--- config.mk ---
export PLATFORM = asap7
export DESIGN_NAME = second_game_controller_flat
export DESIGN_NICKNAME = d
export VERILOG_FILES = /design/src/rtl/second_game_controller_if.sv /design/src/rtl/second_game_controller.sv /design/src/flat_wrapper.sv
export SDC_FILE = /design/constraint.sdc
export NUM_CORES = 1
export LEC_CHECK = 0
export BUFFER_PORTS_ARGS = -buffer_cell BUFx4_ASAP7_75t_R
export CORE_UTILIZATION = 40
export CORNER = WC
export DETAILED_ROUTE_END_ITERATION = 8
export PLACE_DENSITY_LB_ADDON = 0.1
export SETUP_SLACK_MARGIN = 50.0
export SYNTH_ARGS = -nofsm -noshare
export SYNTH_HDL_FRONTEND = slang
export SYNTH_SLANG_ARGS = --single-unit
--- constraint.sdc ---
# times in ps, capacitances in fF
create_clock -name i_clk -period 1005 [get_ports i_clk]
set_clock_uncertainty 20 [all_clocks]
set_input_delay 201 -clock i_clk [delete_from_list [all_inputs] [get_ports i_clk]]
set_output_delay 201 -clock i_clk [all_outputs]
set_load 2 [all_outputs]
--- src/rtl/second_game_controller_if.sv ---
// ---------------------------------------------------------------------------
// second_game_controller_if
//
// Bundles the per-pixel and per-frame signals exchanged between the second
// game controller and the video/input front end.
//
//   i_frame_tick       one-cycle pulse per video frame
//   i_start            start/restart request (level)
//   i_left / i_right   move buttons (level)
//   i_disp_enbl        display enable for the current pixel
//   i_h_coord          current horizontal pixel (11 bits)
//   i_v_coord          current vertical pixel (10 bits)
//   i_is_obstacle      obstacle map hit for the current pixel
//   o_screen_square_x  player centre x in field coordinates
//   o_scroll_offset    obstacle map vertical offset
//   o_score            frames survived
//   o_lives            remaining lives
//   o_state            IDLE=0, PLAY=1, HIT=2, OVER=3
//   o_game_over        high while in OVER
//
// The master modport is the front end (drives the inputs). The slave modport
// is the controller.
// ---------------------------------------------------------------------------
interface second_game_controller_if #(
   parameter int SECOND_GAME_SCREEN_WIDTH  = 400,
   parameter int SECOND_GAME_SCREEN_HEIGHT = 600
);
   localparam int X_W = $clog2(SECOND_GAME_SCREEN_WIDTH);
   localparam int Y_W = $clog2(SECOND_GAME_SCREEN_HEIGHT);

   logic           i_frame_tick;
   logic           i_start;
   logic           i_left;
   logic           i_right;
   logic           i_disp_enbl;
   logic [10:0]    i_h_coord;
   logic [9:0]     i_v_coord;
   logic           i_is_obstacle;
   logic [X_W-1:0] o_screen_square_x;
   logic [Y_W-1:0] o_scroll_offset;
   logic [15:0]    o_score;
   logic [1:0]     o_lives;
   logic [1:0]     o_state;
   logic           o_game_over;

   modport master (
      output i_frame_tick, i_start, i_left, i_right, i_disp_enbl,
             i_h_coord, i_v_coord, i_is_obstacle,
      input  o_screen_square_x, o_scroll_offset, o_score, o_lives,
             o_state, o_game_over
   );

   modport slave (
      input  i_frame_tick, i_start, i_left, i_right, i_disp_enbl,
             i_h_coord, i_v_coord, i_is_obstacle,
      output o_screen_square_x, o_scroll_offset, o_score, o_lives,
             o_state, o_game_over
   );
endinterface

--- src/rtl/second_game_controller.sv ---
// ---------------------------------------------------------------------------
// second_game_controller
//
// Game-state controller for a vertical-scroller dodge game. The player box
// moves horizontally once per frame. The obstacle map scrolls underneath it.
// A collision is detected pixel by pixel while the beam is inside the player
// box, and it is acted on at the next frame tick. After a hit the game
// freezes for HIT_FRAMES frames. It then resumes, or it ends once no lives
// remain.
//
// Ports:
//   i_clk    clock
//   i_rst_n  asynchronous active-low reset
//   bus      second_game_controller_if.slave (see the interface for fields)
//
// Every output is a register. It updates on the clock edge after the
// qualifying input.
// ---------------------------------------------------------------------------
module second_game_controller #(
   parameter int SECOND_GAME_START_X       = 400,
   parameter int SECOND_GAME_SCREEN_WIDTH  = 400,
   parameter int SECOND_GAME_SCREEN_HEIGHT = 600,
   parameter int SECOND_GAME_PLAYER_SIZE   = 20,
   parameter int MOVE_STEP                 = 4,
   parameter int SCROLL_STEP               = 2,
   parameter int HIT_FRAMES                = 60,
   parameter int START_LIVES               = 3
) (
   input logic                     i_clk,
   input logic                     i_rst_n,
   second_game_controller_if.slave bus
);

   localparam int X_W   = $clog2(SECOND_GAME_SCREEN_WIDTH);
   localparam int X_W1  = X_W + 1;
   localparam int Y_W   = $clog2(SECOND_GAME_SCREEN_HEIGHT);
   localparam int Y_W1  = Y_W + 1;
   localparam int CNT_W = (HIT_FRAMES > 0) ? $clog2(HIT_FRAMES + 1) : 1;

   localparam logic [X_W-1:0]   X_HOME    = X_W'(SECOND_GAME_SCREEN_WIDTH / 2);
   localparam logic [X_W-1:0]   X_MIN     = X_W'(SECOND_GAME_PLAYER_SIZE);
   localparam logic [X_W-1:0]   X_MAX     = X_W'(SECOND_GAME_SCREEN_WIDTH - 1 - SECOND_GAME_PLAYER_SIZE);
   localparam logic [X_W-1:0]   X_STEP    = X_W'(MOVE_STEP);
   localparam logic [Y_W-1:0]   Y_STEP    = Y_W'(SCROLL_STEP);
   localparam logic [Y_W1-1:0]  Y_HEIGHT  = Y_W1'(SECOND_GAME_SCREEN_HEIGHT);
   localparam logic [9:0]       V_LIMIT   = 10'(SECOND_GAME_PLAYER_SIZE / 2 + SECOND_GAME_PLAYER_SIZE);
   localparam logic [11:0]      START_X12 = 12'(SECOND_GAME_START_X);
   localparam logic [11:0]      SIZE12    = 12'(SECOND_GAME_PLAYER_SIZE);
   localparam logic [CNT_W-1:0] HIT_LOAD  = CNT_W'(HIT_FRAMES);
   localparam logic [CNT_W-1:0] CNT_ONE   = CNT_W'(1);
   localparam logic [1:0]       LIVES0    = 2'(START_LIVES);

   typedef enum logic [1:0] {
      IDLE = 2'd0,
      PLAY = 2'd1,
      HIT  = 2'd2,
      OVER = 2'd3
   } state_t;

   state_t           state;
   logic [X_W-1:0]   pos_x;
   logic [Y_W-1:0]   scroll;
   logic [15:0]      score;
   logic [1:0]       lives;
   logic             hit_latch;
   logic [CNT_W-1:0] hit_count;
   logic             game_over;

   logic signed [11:0] rel_h;
   logic signed [11:0] box_lo;
   logic signed [11:0] box_hi;
   logic               hit_now;
   logic [X_W-1:0]     x_moved;
   logic [Y_W1-1:0]    scroll_sum;
   logic [Y_W-1:0]     scroll_next;
   logic [15:0]        score_next;

   // Pixel-level collision test. The beam position is converted to field
   // coordinates as a signed value, so pixels left of the field origin come
   // out negative and can never fall inside the box. Only the top rows of the
   // field, where the player box is drawn, are considered.
   always_comb begin
      rel_h   = $signed({1'b0, bus.i_h_coord}) - $signed(START_X12);
      box_lo  = $signed(12'(pos_x)) - $signed(SIZE12);
      box_hi  = $signed(12'(pos_x)) + $signed(SIZE12);
      hit_now = (state == PLAY) && bus.i_disp_enbl && bus.i_is_obstacle &&
                (rel_h >= box_lo) && (rel_h <= box_hi) &&
                (bus.i_v_coord <= V_LIMIT);
   end

   // Candidate per-frame movement. The sums are widened by one bit so the
   // clamp against the field edges cannot be defeated by wraparound.
   always_comb begin
      x_moved = pos_x;
      if (bus.i_left && !bus.i_right) begin
         if (X_W1'(pos_x) < (X_W1'(X_MIN) + X_W1'(X_STEP)))
            x_moved = X_MIN;
         else
            x_moved = pos_x - X_STEP;
      end else if (bus.i_right && !bus.i_left) begin
         if ((X_W1'(pos_x) + X_W1'(X_STEP)) > X_W1'(X_MAX))
            x_moved = X_MAX;
         else
            x_moved = pos_x + X_STEP;
      end
   end

   // Scroll wraps modulo the field height. The score saturates rather than
   // rolling over.
   always_comb begin
      scroll_sum  = Y_W1'(scroll) + Y_W1'(Y_STEP);
      scroll_next = (scroll_sum >= Y_HEIGHT) ? Y_W'(scroll_sum - Y_HEIGHT)
                                             : scroll_sum[Y_W-1:0];
      score_next  = (score == 16'hFFFF) ? score : score + 16'd1;
   end

   // Main game FSM. IDLE continuously reloads the starting values, so a
   // restart from OVER only has to return to IDLE. The collision latch
   // remembers a hit seen anywhere during the frame until the next tick acts
   // on it.
   always_ff @(posedge i_clk or negedge i_rst_n) begin
      if (!i_rst_n) begin
         state     <= IDLE;
         pos_x     <= X_HOME;
         scroll    <= '0;
         score     <= '0;
         lives     <= LIVES0;
         hit_latch <= 1'b0;
         hit_count <= '0;
         game_over <= 1'b0;
      end else begin
         case (state)
            IDLE: begin
               pos_x     <= X_HOME;
               scroll    <= '0;
               score     <= '0;
               lives     <= LIVES0;
               hit_latch <= 1'b0;
               hit_count <= '0;
               game_over <= 1'b0;
               if (bus.i_start)
                  state <= PLAY;
            end
            PLAY: begin
               if (bus.i_frame_tick) begin
                  hit_latch <= 1'b0;
                  if (hit_latch || hit_now) begin
                     state     <= HIT;
                     lives     <= (lives != 2'd0) ? lives - 2'd1 : 2'd0;
                     hit_count <= HIT_LOAD;
                  end else begin
                     pos_x  <= x_moved;
                     scroll <= scroll_next;
                     score  <= score_next;
                  end
               end else if (hit_now) begin
                  hit_latch <= 1'b1;
               end
            end
            HIT: begin
               hit_latch <= 1'b0;
               if (bus.i_frame_tick) begin
                  if (hit_count <= CNT_ONE) begin
                     hit_count <= '0;
                     if (lives == 2'd0) begin
                        state     <= OVER;
                        game_over <= 1'b1;
                     end else begin
                        state <= PLAY;
                     end
                  end else begin
                     hit_count <= hit_count - CNT_ONE;
                  end
               end
            end
            OVER: begin
               hit_latch <= 1'b0;
               if (bus.i_start) begin
                  state     <= IDLE;
                  pos_x     <= X_HOME;
                  scroll    <= '0;
                  score     <= '0;
                  lives     <= LIVES0;
                  hit_count <= '0;
                  game_over <= 1'b0;
               end
            end
            default: begin
               state <= IDLE;
            end
         endcase
      end
   end

   assign bus.o_screen_square_x = pos_x;
   assign bus.o_scroll_offset   = scroll;
   assign bus.o_score           = score;
   assign bus.o_lives           = lives;
   assign bus.o_state           = state;
   assign bus.o_game_over       = game_over;

endmodule
--- src/flat_wrapper.sv ---
// flat-port wrapper written by rule: the top's interface ports become plain ports
module second_game_controller_flat 
#(
   parameter int SECOND_GAME_START_X       = 400,
   parameter int SECOND_GAME_SCREEN_WIDTH  = 400,
   parameter int SECOND_GAME_SCREEN_HEIGHT = 600,
   parameter int SECOND_GAME_PLAYER_SIZE   = 20,
   parameter int MOVE_STEP                 = 4,
   parameter int SCROLL_STEP               = 2,
   parameter int HIT_FRAMES                = 60,
   parameter int START_LIVES               = 3
)
  (i_clk, i_rst_n, bus_i_frame_tick, bus_i_start, bus_i_left, bus_i_right, bus_i_disp_enbl, bus_i_h_coord, bus_i_v_coord, bus_i_is_obstacle, bus_o_screen_square_x, bus_o_scroll_offset, bus_o_score, bus_o_lives, bus_o_state, bus_o_game_over);
  second_game_controller_if #(.SECOND_GAME_SCREEN_WIDTH(SECOND_GAME_SCREEN_WIDTH), .SECOND_GAME_SCREEN_HEIGHT(SECOND_GAME_SCREEN_HEIGHT)) bus_i ();
  input logic i_clk;
  input logic i_rst_n;
  input wire logic [$bits(bus_i.i_frame_tick)-1:0] bus_i_frame_tick;
  input wire logic [$bits(bus_i.i_start)-1:0] bus_i_start;
  input wire logic [$bits(bus_i.i_left)-1:0] bus_i_left;
  input wire logic [$bits(bus_i.i_right)-1:0] bus_i_right;
  input wire logic [$bits(bus_i.i_disp_enbl)-1:0] bus_i_disp_enbl;
  input wire logic [$bits(bus_i.i_h_coord)-1:0] bus_i_h_coord;
  input wire logic [$bits(bus_i.i_v_coord)-1:0] bus_i_v_coord;
  input wire logic [$bits(bus_i.i_is_obstacle)-1:0] bus_i_is_obstacle;
  output wire logic [$bits(bus_i.o_screen_square_x)-1:0] bus_o_screen_square_x;
  output wire logic [$bits(bus_i.o_scroll_offset)-1:0] bus_o_scroll_offset;
  output wire logic [$bits(bus_i.o_score)-1:0] bus_o_score;
  output wire logic [$bits(bus_i.o_lives)-1:0] bus_o_lives;
  output wire logic [$bits(bus_i.o_state)-1:0] bus_o_state;
  output wire logic [$bits(bus_i.o_game_over)-1:0] bus_o_game_over;
  assign bus_i.i_frame_tick = bus_i_frame_tick;
  assign bus_i.i_start = bus_i_start;
  assign bus_i.i_left = bus_i_left;
  assign bus_i.i_right = bus_i_right;
  assign bus_i.i_disp_enbl = bus_i_disp_enbl;
  assign bus_i.i_h_coord = bus_i_h_coord;
  assign bus_i.i_v_coord = bus_i_v_coord;
  assign bus_i.i_is_obstacle = bus_i_is_obstacle;
  assign bus_o_screen_square_x = bus_i.o_screen_square_x;
  assign bus_o_scroll_offset = bus_i.o_scroll_offset;
  assign bus_o_score = bus_i.o_score;
  assign bus_o_lives = bus_i.o_lives;
  assign bus_o_state = bus_i.o_state;
  assign bus_o_game_over = bus_i.o_game_over;
  second_game_controller #(.SECOND_GAME_START_X(SECOND_GAME_START_X), .SECOND_GAME_SCREEN_WIDTH(SECOND_GAME_SCREEN_WIDTH), .SECOND_GAME_SCREEN_HEIGHT(SECOND_GAME_SCREEN_HEIGHT), .SECOND_GAME_PLAYER_SIZE(SECOND_GAME_PLAYER_SIZE), .MOVE_STEP(MOVE_STEP), .SCROLL_STEP(SCROLL_STEP), .HIT_FRAMES(HIT_FRAMES), .START_LIVES(START_LIVES)) u_core (.i_clk(i_clk), .i_rst_n(i_rst_n), .bus(bus_i));
endmodule
## After elaboration in Yosys (flattened, before gate mapping)

Cells that the tools add are included.
W data, S select, Z words.

- Flip-flop bits (word level): 47
- Bits in latches: 0
- Memory bits (writable): 0
- ROM bits: 0
- Output and inout port bits: 40
- Memories kept: 0

- $add $sub $neg: 11
- Multiply operators: 0
- Div/mod/pow operators: 0
- Order comparisons: 7
- Eq/ne operators: 15
- Shift-type cells: 0
- Muxes and demuxes: 45
- Bitwise operators: 0
- Reductions and logical operators: 23

Operator list:

| operator | number |
|---|---|
| $mux W16 | 4 |
| $mux W9 | 7 |
| $pmux W16 S3 | 1 |
| $mux W10 | 4 |
| $mux W6 | 5 |
| $pmux W10 S3 | 1 |
| $pmux W9 S3 | 1 |
| $pmux W6 S4 | 1 |
| $mux W2 | 11 |
| $add A16 B1 Y16 const B | 1 |
| $eq A16 B16 Y1 const B | 1 |
| $reduce_and A5 Y1 | 3 |
| $ne A2 B2 Y1 const B | 7 |
| $ge A12 B12 Y1 | 1 |
| $le A12 B12 Y1 | 1 |
| $reduce_and A4 Y1 | 3 |
| $sub A11 B9 Y12 const B | 1 |
| $add A10 B2 Y11 const B | 1 |
| $ge A11 B10 Y1 const B | 1 |
| $add A9 B3 Y10 const B | 1 |
| $add A9 B5 Y10 const B | 1 |
| $gt A10 B9 Y1 const B | 1 |
| $le A10 B5 Y1 const B | 1 |
| $sub A10 B10 Y10 const B | 1 |
| 25 further kinds | 41 |

## Depth between registers and ports, before layout

Gate-level depths: netlist of the first run.

- Word-level depth: 10
- Gate-level depth with buffers: 14
- Gate-level depth less buffers: 10

## Worst setup path after synthesis of the first run

Ideal clock, no wire load.

- Path type: input-to-reg
- Start: in bus_i_h_coord[6]
- End: reg u_core.score[13], in the netlist u_core.bus.o_score[13]
- Library setup time: 34.2 ps
- Data arrival time: 745.6 ps
- Required time: 950.8 ps
- Path slack: 205.2 ps
- Cell stages on the path: 13
- Buffers on the path: 3
- Path through: BUFx2 -> OR3x1 -> XNOR2x2 -> XNOR2x1 -> OA21x2 -> AND5x1 -> AOI211x1 -> AOI22x1 -> OA21x2 -> BUFx6f -> BUFx3 -> OR3x1 -> OA21x2

- Cells in the longest elaborated chain, start to end: 8
- Elaborated cells on any way between the ends: 9
- Classes of those cells: 1 x add/sub; 2 x order compare; 1 x eq/ne; 5 x reduce/logical

RTL lines:

| item | RTL line | RTL |
|---|---|---|
| start, declared | flat_wrapper.sv:22 | `input wire logic [$bits(bus_i.i_h_coord)-1:0] bus_i_h_coord;` |
| $sub A11 B9 Y12 (*) | second_game_controller.sv:83 | `rel_h = $signed({1'b0, bus.i_h_coord}) - $signed(START_X12);` |
| $ge A12 B12 Y1 | second_game_controller.sv:87 | `(rel_h >= box_lo) && (rel_h <= box_hi) &&` |
| $logic_and A1 B1 Y1 | second_game_controller.sv:86 | `hit_now = (state == PLAY) && bus.i_disp_enbl && bus.i_is_obstacle &&` |
| $logic_and A1 B1 Y1 (*) (2 in a row) | second_game_controller.sv:87 |  |
| $logic_or A1 B1 Y1 (*) | second_game_controller.sv:147 | `if (hit_latch \|\| hit_now) begin` |
| $ne A2 B2 Y1 (no line) (*) | -- |  |
| $reduce_and A5 Y1 (no line) (*) | -- |  |
| end signal, assigned | second_game_controller.sv:154 | `score <= score_next;` |
| end, declared | second_game_controller.sv:63 | `logic [15:0] score;` |

Every way passes the cells marked *; elsewhere a longest branch is shown, timed or not.
A chain may end at the register's enable or synchronous reset.

## Worst setup path after layout of the first run

- Start: reg u_core.pos_x[2], in the netlist u_core.bus.o_screen_square_x[2]
- End: reg u_core.score[6], in the netlist u_core.bus.o_score[6]

- Cells in the longest elaborated chain, start to end: 8
- Elaborated cells on any way between the ends: 10
- Classes of those cells: 2 x add/sub; 2 x order compare; 1 x eq/ne; 5 x reduce/logical

RTL lines:

| item | RTL line | RTL |
|---|---|---|
| start, declared | second_game_controller.sv:61 | `logic [X_W-1:0] pos_x;` |
| start signal, assigned | second_game_controller.sv:152 | `pos_x <= x_moved;` |
| $sub A9 B5 Y10 | second_game_controller.sv:84 | `box_lo = $signed(12'(pos_x)) - $signed(SIZE12);` |
| $ge A12 B12 Y1 | second_game_controller.sv:87 |  |
| $logic_and A1 B1 Y1 | second_game_controller.sv:86 |  |
| $logic_and A1 B1 Y1 (*) (2 in a row) | second_game_controller.sv:87 |  |
| $logic_or A1 B1 Y1 (*) | second_game_controller.sv:147 |  |
| $ne A2 B2 Y1 (no line) (*) | -- |  |
| $reduce_and A5 Y1 (no line) (*) | -- |  |

Marked as above.

==> results.md, run 1 <==
- Final setup fails: 0
- Total CTS buffers: 5
- CTS Hold Buffers Added: 0
- Reg clk slew, reported paths: 38 ps
- First DRT Iteration DRCs: 159
- Run status: complete, no violations
- # IOs: 69
- Setup WS post-layout: 184 ps
- DIE HEIGHT: 14.1 µm
- Switching share of power: 43.7%
- PD cells: 3320 nW/µm²
- First-pass DRT Iterations: 4
- Endpoints failing hold: 0
- Hold Crit Class: flip-flop to flip-flop
- Max Slew Vio Count: 0
- Fillcell total: 816
- Die Width: 14.1 µm
- Rows: 44
- WP data required: 1040 ps
- Clk root buf: BUFx4
- Share of synthesized registers carrying an async set or reset: 100%
- Sequential share of the synthesized area: 29.0%
- Peak supply drop: 0.707 mV
- Tot Pwr: 0.229 mW
- CP Max Fanout: 18
- Die footprint: 200 µm²
- Fmax achieved: 1.22 GHz
- Fin util: 47.9%
- Net Switching: 0.100 mW
- Setup TNS: 0 ps
- Routed WL per cell: 1.89 µm
- Via Count: 4668
- WL M3: 633 µm
- Placed cell count: 651
- Sequential group share of total power: 27.7%
- CTS tree: done
- Crit start category: flip-flop
- DRC: 0
- Critical path class: flip-flop to flip-flop
- Largest net degree at the start of global routing: 46
- Yosys reg bits: 45
- H-tree depth: 2
- GPL Wtd Cong: 0.547
- Clock network fraction of total power: 10.5%
- Crit path DAT: 856 ps
- Worst slew pin tran: 185 ps
- Antenna-violating nets left: 0
- Post-Layout Cell Count: 659
- Global-route wire length before repair: 2.04 mm
- Unrepaired setup endpoints after global routing: false
- Setup bufs post-CTS: 0
- Placement Setup Slack: 139 ps
- Number of vias per cell: 7.08
- Post-CTS Resized: 0
- M4 wire len: 72 µm
- Crit end category: flip-flop
- Global route total overflow: 0
- Core area: 144 µm²
- Buffers on Ports: 67
- Worst-skew pair later-pin latency: 84 ps
- Internal: 0.128 mW
- Leakage: 805 nW
- Syn_area_per_cell: 0.123 µm²
- Combinational share of power: 61.8%
- Clock Path Buffers: 2
- Maxcap violations: 0
- Vias in the first global route: 4426
- M2 WL: 490 µm
- Share of layout cells above drive strength 1: 33.6%
- Main flop type after synthesis: DFFASRHQNx1
- Slew HR: 42.1%
- Period utilisation layout: 81.7%
- Clock sinks: 45
- Inserted Diodes: 0
- Layout area overhead: 17.0%
- Nets: 599
- Initial Util: 41.0%
- Yosys cell types: 45
- Dpl hpwl: 943 µm
- Mapped Area: 58.9 µm²
- Final min period: 821 ps
- Cells after Synth: 478
- WL final: 1.24 mm
- Syn. warnings: 1
- Overall Global Routing Usage: 7.74%
-- power groups by stage --
stage,logic (mW),clock network [mW],registers [mW]
3_3_place_gp,0.141,0,0.0644
6_report,0.141,0.0241,0.0634
4_1_cts,0.142,0.0247,0.0635
3_5_place_dp,0.142,0,0.0645
5_1_grt,0.150,0.0259,0.0648
2_1_floorplan,0.127,0,0.0573
-- synth_stat cells, types with 4 or more instances --
| cell type | count | area share, % |
|---|---|---|
| AND2x2 | 17 | 2.5 |
| AND3x1 | 16 | 2.4 |
| AND4x1 | 6 | 1.0 |
| AND5x1 | 4 | 0.79 |
| AO21x1 | 50 | 7.4 |
| AO221x1 | 6 | 1.5 |
| AO22x1 | 6 | 1.3 |
| AOI211x1 | 6 | 1.8 |
| AOI21x1 | 14 | 2.8 |
| AOI22x1 | 6 | 1.5 |
| BUFx2 | 23 | 2.8 |
| BUFx3 | 5 | 0.74 |
| DFFASRHQNx1 | 45 | 29 |
| INVx1 | 61 | 4.5 |
| NAND2x1 | 17 | 2.5 |
| NOR2x1 | 22 | 3.3 |
| OA211x2 | 12 | 2.4 |
| OA21x2 | 26 | 4.5 |
| OA22x2 | 6 | 1.5 |
| OAI21x1 | 16 | 3.2 |
| OAI22x1 | 4 | 0.99 |
| OR2x2 | 18 | 2.7 |
| OR3x1 | 32 | 4.8 |
| OR4x1 | 10 | 1.7 |
| XNOR2x2 | 13 | 3.5 |
| XOR2x2 | 7 | 1.9 |
-- worst max-delay path, cell delays in order (launching register included) --
cell	delay, ps
DFFASRHQNx1	153
AO21x1	93
NAND3x1	55
XNOR2x2	65
OA211x2	50
OA211x2	58
AO21x1	38
AOI22x1	48
OA21x2	61
BUFx3	63
OR2x2	51
AO22x2	33
-- cells by family after synthesis --
| logic type | count (synthesis) | share of synthesized area [%] |
|---|---|---|
| other | 2 | 0.149 |
| flip-flops | 45 | 29.0 |
| adder cells (fa/ha/maj) | 2 | 0.446 |
| AND/OR/NAND/NOR | 152 | 24.3 |
| AO/OA/AOI/OAI | 162 | 31.3 |
| XOR/XNOR | 21 | 5.74 |
| buffers and inverters | 94 | 9.11 |
-- flip-flops by register name, summed over array words and instances (netlist names) --
signal	count
u_core.bus.o_scroll_offset	9
u_core.hit_count	6
u_core.bus.o_screen_square_x	8
u_core.hit_latch	1
u_core.bus.o_game_over	1
u_core.bus.o_state	2
u_core.bus.o_lives	2
u_core.bus.o_score	16
-- final timing paths --
| path | slack [ps] | from | cells after the start | endpoint |
|---|---|---|---|---|
| setup / recovery | 184 | u_core.bus.o_screen_square_x[2] | 11 | u_core.bus.o_score[6] |
| min in group asynchronous | 125 | i_rst_n | 1 | u_core.hit_count[0] |
| max in group asynchronous | 747 | i_rst_n | 1 | u_core.bus.o_screen_square_x[3] |
| hold / removal | 65 | u_core.bus.o_score[15] | 1 | u_core.bus.o_score[15] |
| setup reg to reg | 184 | u_core.bus.o_screen_square_x[2] | 11 | u_core.bus.o_score[6] |
| hold reg to reg | 65 | u_core.bus.o_score[15] | 1 | u_core.bus.o_score[15] |
-- stage by stage --
| step | hold slack (ps) | area [µm²] |
|---|---|---|
| floorplan | 60.9 | 60.8 |
| global placement | 65.5 | 68.0 |
| detailed placement | 66.0 | 68.0 |
| CTS | 65.4 | 68.9 |
| global route | 69.5 | 68.9 |
| finish | 65.5 | 68.9 |
-- metal layers --
layer  global-route usage, %  vias up  share of wire [%]
M6                         0        0                  0
M2                      17.5     2619                 39
M1                         -     1810                  -
M7                         0        -                  0
M4                      1.66       53                5.8
M3                      16.3      186                 51
M5                      2.05        0                3.7
-- cell usage in the layout, fill, tap and decap left out, types with 18 or more instances in the layout --
cell / Yosys / routed
AO21x1: 50 / 50
TIEHIx1: 1 / 45
OR3x1: 32 / 32
BUFx4: 0 / 72
INVx1: 61 / 61
OR2x2: 18 / 18
NOR2x1: 22 / 22
OA21x2: 26 / 26
DFFASRHQNx1: 45 / 45
-- layout make-up --
class                           count  area [µm²]  share of cell area, %
Clock buffer                        7       0.758                   1.10
Clock inverter                      1      0.0729                  0.106
Inverter                           63        2.81                   4.09
Multi-Input combinational cell    337        36.4                   52.8
Sequential cell                    45        17.1                   24.8
Tap cell                           88        2.57                   3.73
Tie cell                           46        2.01                   2.92
Timing Repair Buffer               72        7.22                   10.5
No activity file was read; power rests on OpenSTA's default activity.
==> run 2: changes to the inputs <==
clock period = 690 ps   (was 1005 ps; I/O delays follow)
==> run 2 against run 1 <==
Effect of this change:
- non-clock buffer count is 60 higher
- hold slack lost 5.3 ps
- maximum frequency up 25%
- die area unchanged
- total power is 61% higher
- final area increased by 8.2%
==> results.md, run 2 (synthesis results as in run 1) <==
- Run status: complete, no violations
- Buffers on Ports: 67 (unchanged)
- Worst slew pin tran: 169 ps (-16.5 ps)
- H-tree depth: 2 (unchanged)
- Min Hold Slack: 60.1 ps (-5.34 ps)
- Clock network fraction of total power: 8.9% (-1.6 points)
- Total CTS buffers: 5 (unchanged)
- Maxcap violations: 0 (unchanged)
- Die Width: 14.1 µm (unchanged)
- WL M3: 649 µm (+2.5%)
- Max incr delay on CP: 107 ps (-45 ps)
- Clock sinks: 45 (unchanged)
- Layout area overhead: 26.6%
- Max Slew Vio Count: 0 (unchanged)
- Most common cell after layout, fill and taps aside: BUFx4
- Vias in the first global route: 4503 (+1.7%)
- Reg clk slew, reported paths: 40 ps (+2 ps)
- Clock Path Buffers: 2 (unchanged)
- Placement Setup Slack: -30.5 ps (-170 ps)
- Reg2Reg Depth: 11 (unchanged)
- Most frequent cells in the layout: 72 x BUFx4, 61 x INVx1, 49 x AO21x1
- Critical path class: flip-flop to flip-flop
- Worst path bufs/invs: 1 (unchanged)
- Flop2flop setup slack: 33 ps (-151 ps)
- DRC: 0 (unchanged)
- Combinational share of power: 68.5% (+6.7 points)
- Critical path's top delay family: compound AO/OA/AOI/OAI gates
- WP data required: 749 ps (-291 ps)
- Global-route wire length before repair: 2.08 mm (+2.0%)
- CP max stage cell: DFFASRHQNx1
- Global route total overflow: 0 (unchanged)
- Dpl hpwl: 995 µm (+5.6%)
- Setup WS post-layout: 33.1 ps (-151 ps)
- Die footprint: 200 µm² (unchanged)
- Share of layout cells above drive strength 1: 40.3% (+6.7 points)
- Placed cell count: 691 (+6.1%)
- Sequential group share of total power: 22.6% (-5.1 points)
- Crit path DAT: 716 ps (-141 ps)
- Fillcell total: 839 (+2.8%)
- Reg-to-reg critical path endpoint: u_core.bus.o_screen_square_x[8]
- Clk root buf: BUFx4
- Reg2Reg Launch Point: u_core.bus.o_screen_square_x[4]
- M4 wire len: 92 µm (+28%)
- Final setup fails: 0 (unchanged)
- Worst-skew pair later-pin latency: 84 ps (about the same)
- Routed WL per cell: 1.78 µm (-5.4%)
- DIE HEIGHT: 14.1 µm (unchanged)
- Peak supply drop: 1.13 mV (+60%)
- Fmax achieved: 1.52 GHz (+25%)
- Fin util: 51.9% (+3.9 points)
- First-pass DRT Iterations: 4 (unchanged)
- WL final: 1.29 mm (+3.4%)
- Slew HR: 47.3% (+5.2 points)
- Crit start category: flip-flop
- CTS tree: done
- First DRT Iteration DRCs: 91 (-43%)
- Leakage: 926 nW (+15%)
- Largest net degree at the start of global routing: 46 (unchanged)
- Overall Global Routing Usage: 7.96% (+0.22 points)
- Crit end category: flip-flop
- Post-Layout Cell Count: 720 (+9.3%)
- Initial Util: 41.0% (unchanged)
- Switching share of power: 42.3% (-1.3 points)
- PD cells: 4930 nW/µm² (+48%)
- Inserted Diodes: 0 (unchanged)
- Critical Path Start: u_core.bus.o_screen_square_x[4]
- Period utilisation layout: 95.2% (+14 points)
- Unrepaired setup endpoints after global routing: true
- Max reg flops: 16 (unchanged)
- Ordered cell list for the critical path: AO21x2 -> NAND3x1 -> XNOR2x2 -> OA211x2 -> OA211x2 -> AO21x1 -> AOI22x1 -> OA21x2 -> BUFx6f -> NOR2x2 -> OA211x2
- GPL Wtd Cong: 0.594 (+8.5%)
- Internal: 0.211 mW (+65%)
- Number of vias per cell: 6.78 (-4.3%)
- Final min period: 657 ps (-164 ps)
- Setup TNS: 0 ps (unchanged)
- Antenna-violating nets left: 0 (unchanged)
- CP Max Fanout: 9 (-9)
- Most used cell, CP: OA211x2
- Critical path depth: 11 (unchanged)
- Endpoints failing hold: 0 (unchanged)
- Core area: 144 µm² (unchanged)
- # IOs: 69 (unchanged)
- Rows: 44 (unchanged)
- Nets: 660 (+10%)
- Via Count: 4879 (+4.5%)
- Crit path to: u_core.bus.o_screen_square_x[8]
- Hold Crit Class: input port to asynchronous set/reset pin
- Net Switching: 0.156 mW (+56%)
- M2 WL: 502 µm (+2.4%)
==> run 2: power groups by stage <==
| stage | clock network [mW] | registers (mW) | logic [mW] |
|---|---|---|---|
| floorplan | 0 | 0.0834 | 0.192 |
| global placement | 0 | 0.0848 | 0.231 |
| detailed placement | 0 | 0.0849 | 0.233 |
| CTS | 0.0342 | 0.0829 | 0.247 |
| global route | 0.0359 | 0.0841 | 0.264 |
| finish | 0.0328 | 0.0830 | 0.252 |
==> run 2: worst min path at each step <==
| stage | start | to | slack [ps] | depth (start not counted) |
|---|---|---|---|---|
| final | i_rst_n | u_core.hit_count[2] | 60 | 1 |
| after global routing | i_rst_n | u_core.hit_count[2] | 62 | 1 |
| after CTS | i_rst_n | u_core.hit_count[2] | 60 | 1 |
| after detailed placement | u_core.bus.o_scroll_offset[2] | u_core.bus.o_scroll_offset[2] | 66 | 1 |
| after global placement | u_core.bus.o_score[15] | u_core.bus.o_score[15] | 65 | 1 |
| after floorplan | u_core.bus.o_score[15] | u_core.bus.o_score[15] | 61 | 1 |
==> run 2: through the flow <==
| stage | total power [mW] | instance area, µm² |
|---|---|---|
| after floorplan | 0.276 | 61.5 |
| after global placement | 0.316 | 71.3 |
| after detailed placement | 0.318 | 71.3 |
| after CTS | 0.364 | 73.8 |
| after global routing | 0.384 | 74.5 |
| final | 0.368 | 74.5 |
==> run 2: final cells by class <==
| cell class | count | area, µm² | share of cell area, % |
|---|---|---|---|
| Timing Repair Buffer | 132 | 12.6 | 16.9 |
| Multi-Input combinational cell | 338 | 36.7 | 49.2 |
| Tap cell | 88 | 2.57 | 3.44 |
| Tie cell | 46 | 2.01 | 2.70 |
| Sequential cell | 45 | 17.1 | 22.9 |
| Inverter | 63 | 2.81 | 3.78 |
| Clock inverter | 2 | 0.175 | 0.235 |
| Clock buffer | 6 | 0.583 | 0.782 |
==> run 2: what timing repair did <==
item                       in CTS  in global routing
setup buffers                  11                  8
pin swaps                       8                  6
setup endpoints to repair      42                 42
hold buffers                    0                  0
resized for setup              15                  0
gates cloned                    2                  0
==> run 2: per-layer routing <==
metal | global-route usage [%] | share of wire [%] | up-vias
M7 | 0 | 0 | -
M6 | 0 | 0 | 0
M5 | 2.05 | 3.2 | 0
M4 | 1.82 | 7.2 | 45
M3 | 16.8 | 51 | 214
M2 | 17.8 | 39 | 2687
M1 | - | - | 1933
==> run 3: changes to the inputs <==
ABC_AREA = 1   (was default)
CORE_MARGIN = 1.2   (was default)
HOLD_SLACK_MARGIN = 6.0   (was default)
==> run 3 against run 2 <==
Effect of this change:
- total power is 22% higher
- critical path depth is 5 higher
- sequential power decreased by 9.0%
- setup slack better by 2.7 ps
- largest cell class unchanged
- final area up 9.4%
- clock power is 24% higher
- first-iteration DRC count rose by 6.6%
- highest routed layer unchanged
- maximum frequency increased by 0.42%
- via count grew 0.51%
- critical endpoint is now u_core.bus.o_score[3]
==> results.md, run 3 <==
- Run status: complete, no violations
- Largest net degree at the start of global routing: 46 (unchanged)
- Placed cell count: 754 (+9.1%)
- Clk root buf: BUFx4
- Most frequent cells in the layout: 77 x INVx1, 74 x OAI21x1, 72 x BUFx4
- WL final: 1.37 mm (+6.9%)
- Buffers on Ports: 67 (unchanged)
- Max incr delay on CP: 106 ps (-2 ps)
- List of most frequent post-synthesis cells: 80 x INVx1, 74 x OAI21x1, 51 x NAND2x1
- Global route total overflow: 0 (unchanged)
- Crit path DAT: 691 ps (-25 ps)
- CP max stage cell: DFFASRHQNx1
- Flop2flop setup slack: 36 ps (+3 ps)
- Most common cell in the synthesized netlist: INVx1
- DIE HEIGHT: 15.1 µm (+6.7%)
- Clock sinks: 45 (unchanged)
- Vias in the first global route: 4754 (+5.6%)
- Leakage: 989 nW (+6.7%)
- Number of vias per cell: 6.25 (-7.8%)
- Main flop type after synthesis: DFFASRHQNx1
- Inserted Diodes: 0 (unchanged)
- Fmax achieved: 1.53 GHz (+0.42%)
- Peak supply drop: 1.54 mV (+37%)
- Layout area overhead: 26.8%
- Yosys cell types: 36 (-20%)
- Rows: 46 (+4.5%)
- Ordered cell list for the critical path: BUFx6f -> OAI21x1 -> BUFx6f -> NAND3x2 -> XOR2x1 -> XOR2x2 -> NAND2x2 -> BUFx6f -> NOR2x2 -> NAND2x1 -> AOI21x1 -> OAI21x1 -> AOI21x1 -> OAI21x1 -> BUFx6f -> OAI21x1
- Cells after Synth: 529 (+11%)
- Worst slew pin tran: 174 ps (+5.26 ps)
- WL M3: 709 µm (+9.2%)
- Die footprint: 227 µm² (+14%)
- Unrepaired setup endpoints after global routing: true
- Hold Crit Class: input port to asynchronous set/reset pin
- Critical path's top delay family: compound AO/OA/AOI/OAI gates
- Share of synthesized registers carrying an async set or reset: 100% (unchanged)
- Most common cell after layout, fill and taps aside: INVx1
- Final min period: 654 ps (-2.73 ps)
- Initial Util: 41.0% (about the same)
- Tot Pwr: 0.450 mW (+22%)
- Core area: 157 µm² (+9.2%)
- Final setup fails: 0 (unchanged)
- First DRT Iteration DRCs: 97 (+6.6%)
- CTS tree: done
- Nets: 721 (+9.2%)
- Top cell type's share of synthesized area: 26.5% (-2.4 points)
- Syn_area_per_cell: 0.122 µm² (-1.3%)
- Worst path bufs/invs: 4 (+3)
- Crit start category: flip-flop
- Period utilisation layout: 94.8% (-0.40 points)
- # IOs: 69 (unchanged)
- Reg clk slew, reported paths: 38 ps (-2 ps)
- Mapped Area: 64.3 µm² (+9.2%)
- DRC: 0 (unchanged)
- Post-Layout Cell Count: 785 (+9.0%)
- Routed WL per cell: 1.75 µm (-1.9%)
- Clock Path Buffers: 2 (unchanged)
- Slew HR: 45.6% (-1.6 points)
- Sequential share of the synthesized area: 26.5% (-2.4 points)
- Synth area leaders: DFFASRHQNx1 27%, OAI21x1 13%, XOR2x2 7.5%, NAND2x1 6.9%, NOR2x1 6.7%
- Share of layout cells above drive strength 1: 35.9% (-4.4 points)
- Crit end category: flip-flop
- Syn. warnings: 1 (unchanged)
- GPL Wtd Cong: 0.554 (-6.6%)
- Via Count: 4904 (+0.51%)
- First-pass DRT Iterations: 3 (-1)
- Dpl hpwl: 1.11 mm (+11%)
- Total CTS buffers: 5 (unchanged)
- Yosys reg bits: 45 (unchanged)
- Max reg flops: 16 (unchanged)
- Endpoints failing hold: 0 (unchanged)
- Leading area contributor after synthesis: DFFASRHQNx1
- Die Width: 15.1 µm (+6.7%)
- Maxcap violations: 0 (unchanged)
- Worst-skew pair later-pin latency: 85 ps (about the same)
- CTS Hold Buffers Added: 0 (unchanged)
- Critical path class: flip-flop to flip-flop
- M4 wire len: 91 µm (-1.1%)
- PD cells: 5510 nW/µm² (+12%)
- CP Max Fanout: 8 (-1)
- Overall Global Routing Usage: 7.60% (-0.35 points)
- H-tree depth: 2 (unchanged)
- M2 WL: 532 µm (+6.0%)
- Max Slew Vio Count: 0 (unchanged)
- WP data required: 727 ps (-22 ps)
- Global-route wire length before repair: 2.27 mm (+9.3%)
- Antenna-violating nets left: 0 (unchanged)
- Highest routed layer: M5
-- run 3: changes by cell type after synthesis, moves of 15 or more --
cell and change:
AO21x1 -23, OR3x1 -16, OAI21x1 +58, INVx1 +19
XOR2x2 +23, INVx2 +15, NOR2x1 +27, OA21x2 -15
OR2x2 -18, BUFx2 -16, NAND2x1 +34
-- run 3: metrics by stage --
step	setup WS [ps]	area (µm²)	hold WS, ps	utilization (%)	setup TNS [ps]
detailed placement	-4.54	77.1	62.7	49.1	-4.54
floorplan	33.0	66.3	59.4	-	0
finish	35.8	81.6	60.0	52.0	0
CTS	31.8	80.7	61.1	51.4	0
global placement	5.99	77.1	63.8	49.1	0
global route	8.90	81.6	59.5	52.0	0
-- run 3: logic make-up (layout without fill, tap and decap cells) --
family,Yosys count,after routing,share of synthesized area [%]
adders and majority gates,1,1,0.204
buffers and inverters,112,232,10.1
and+or+nand+nor,181,181,27.5
other,2,46,0.136
xor gates and xnor gates,36,36,9.05
DFF,45,45,26.5
AOI/OAI and AO/OA,152,152,26.5
-- run 3: worst paths after layout --
check,from,endpoint,cells past startpoint
min in group i_clk,u_core.bus.o_scroll_offset[6],u_core.bus.o_scroll_offset[6],1
hold reg to reg,u_core.bus.o_scroll_offset[6],u_core.bus.o_scroll_offset[6],1
setup reg to reg,u_core.bus.o_screen_square_x[3],u_core.bus.o_score[3],16
max in group asynchronous,i_rst_n,u_core.bus.o_lives[1],1
setup / recovery,u_core.bus.o_screen_square_x[3],u_core.bus.o_score[3],16
hold / removal,i_rst_n,u_core.bus.o_score[2],1
-- run 3: layout make-up --
| class | instances | area, µm² |
|---|---|---|
| fillers | 894 | 75.4 |
| multi-input cells | 370 | 41.6 |
| flip-flops and latches | 45 | 17.1 |
| repair buffers | 128 | 12.7 |
| inverters | 96 | 4.49 |
| well taps | 92 | 2.68 |
| tie cells | 46 | 2.01 |
| clock buffers | 8 | 0.991 |
-- run 3: layer usage --
layer  vias up  global-route usage [%]
M1        1974                       -
M2        2699                    16.5
M3         186                    16.2
M4          45                    2.08
M5           0                    1.81
M6           0                       0
M7           -                       0
-- run 3: report_power, final --
part           total, mW  switching (mW)  internal (mW)
clock network     0.0406          0.0198         0.0208
logic              0.334           0.186          0.146
registers         0.0755          0.0136         0.0619
-- run 3: repair_timing --
item,4_1_cts,5_1_grt
setup buffers,17,3
cloned,2,1
pin swaps,15,16
resized for setup,24,11
endpoints found under the setup margin,42,43
-- run 3: worst register-to-register path, stage by stage (launching register included) --
cell and delay [ps]:
DFFASRHQNx1 106, BUFx6f 40, OAI21x1 22, BUFx6f 36
NAND3x2 26, XOR2x1 47, XOR2x2 63, NAND2x2 24
BUFx6f 32, NOR2x2 13, NAND2x1 13, AOI21x1 20
OAI21x1 18, AOI21x1 40, OAI21x1 42, BUFx6f 44
OAI21x1 22
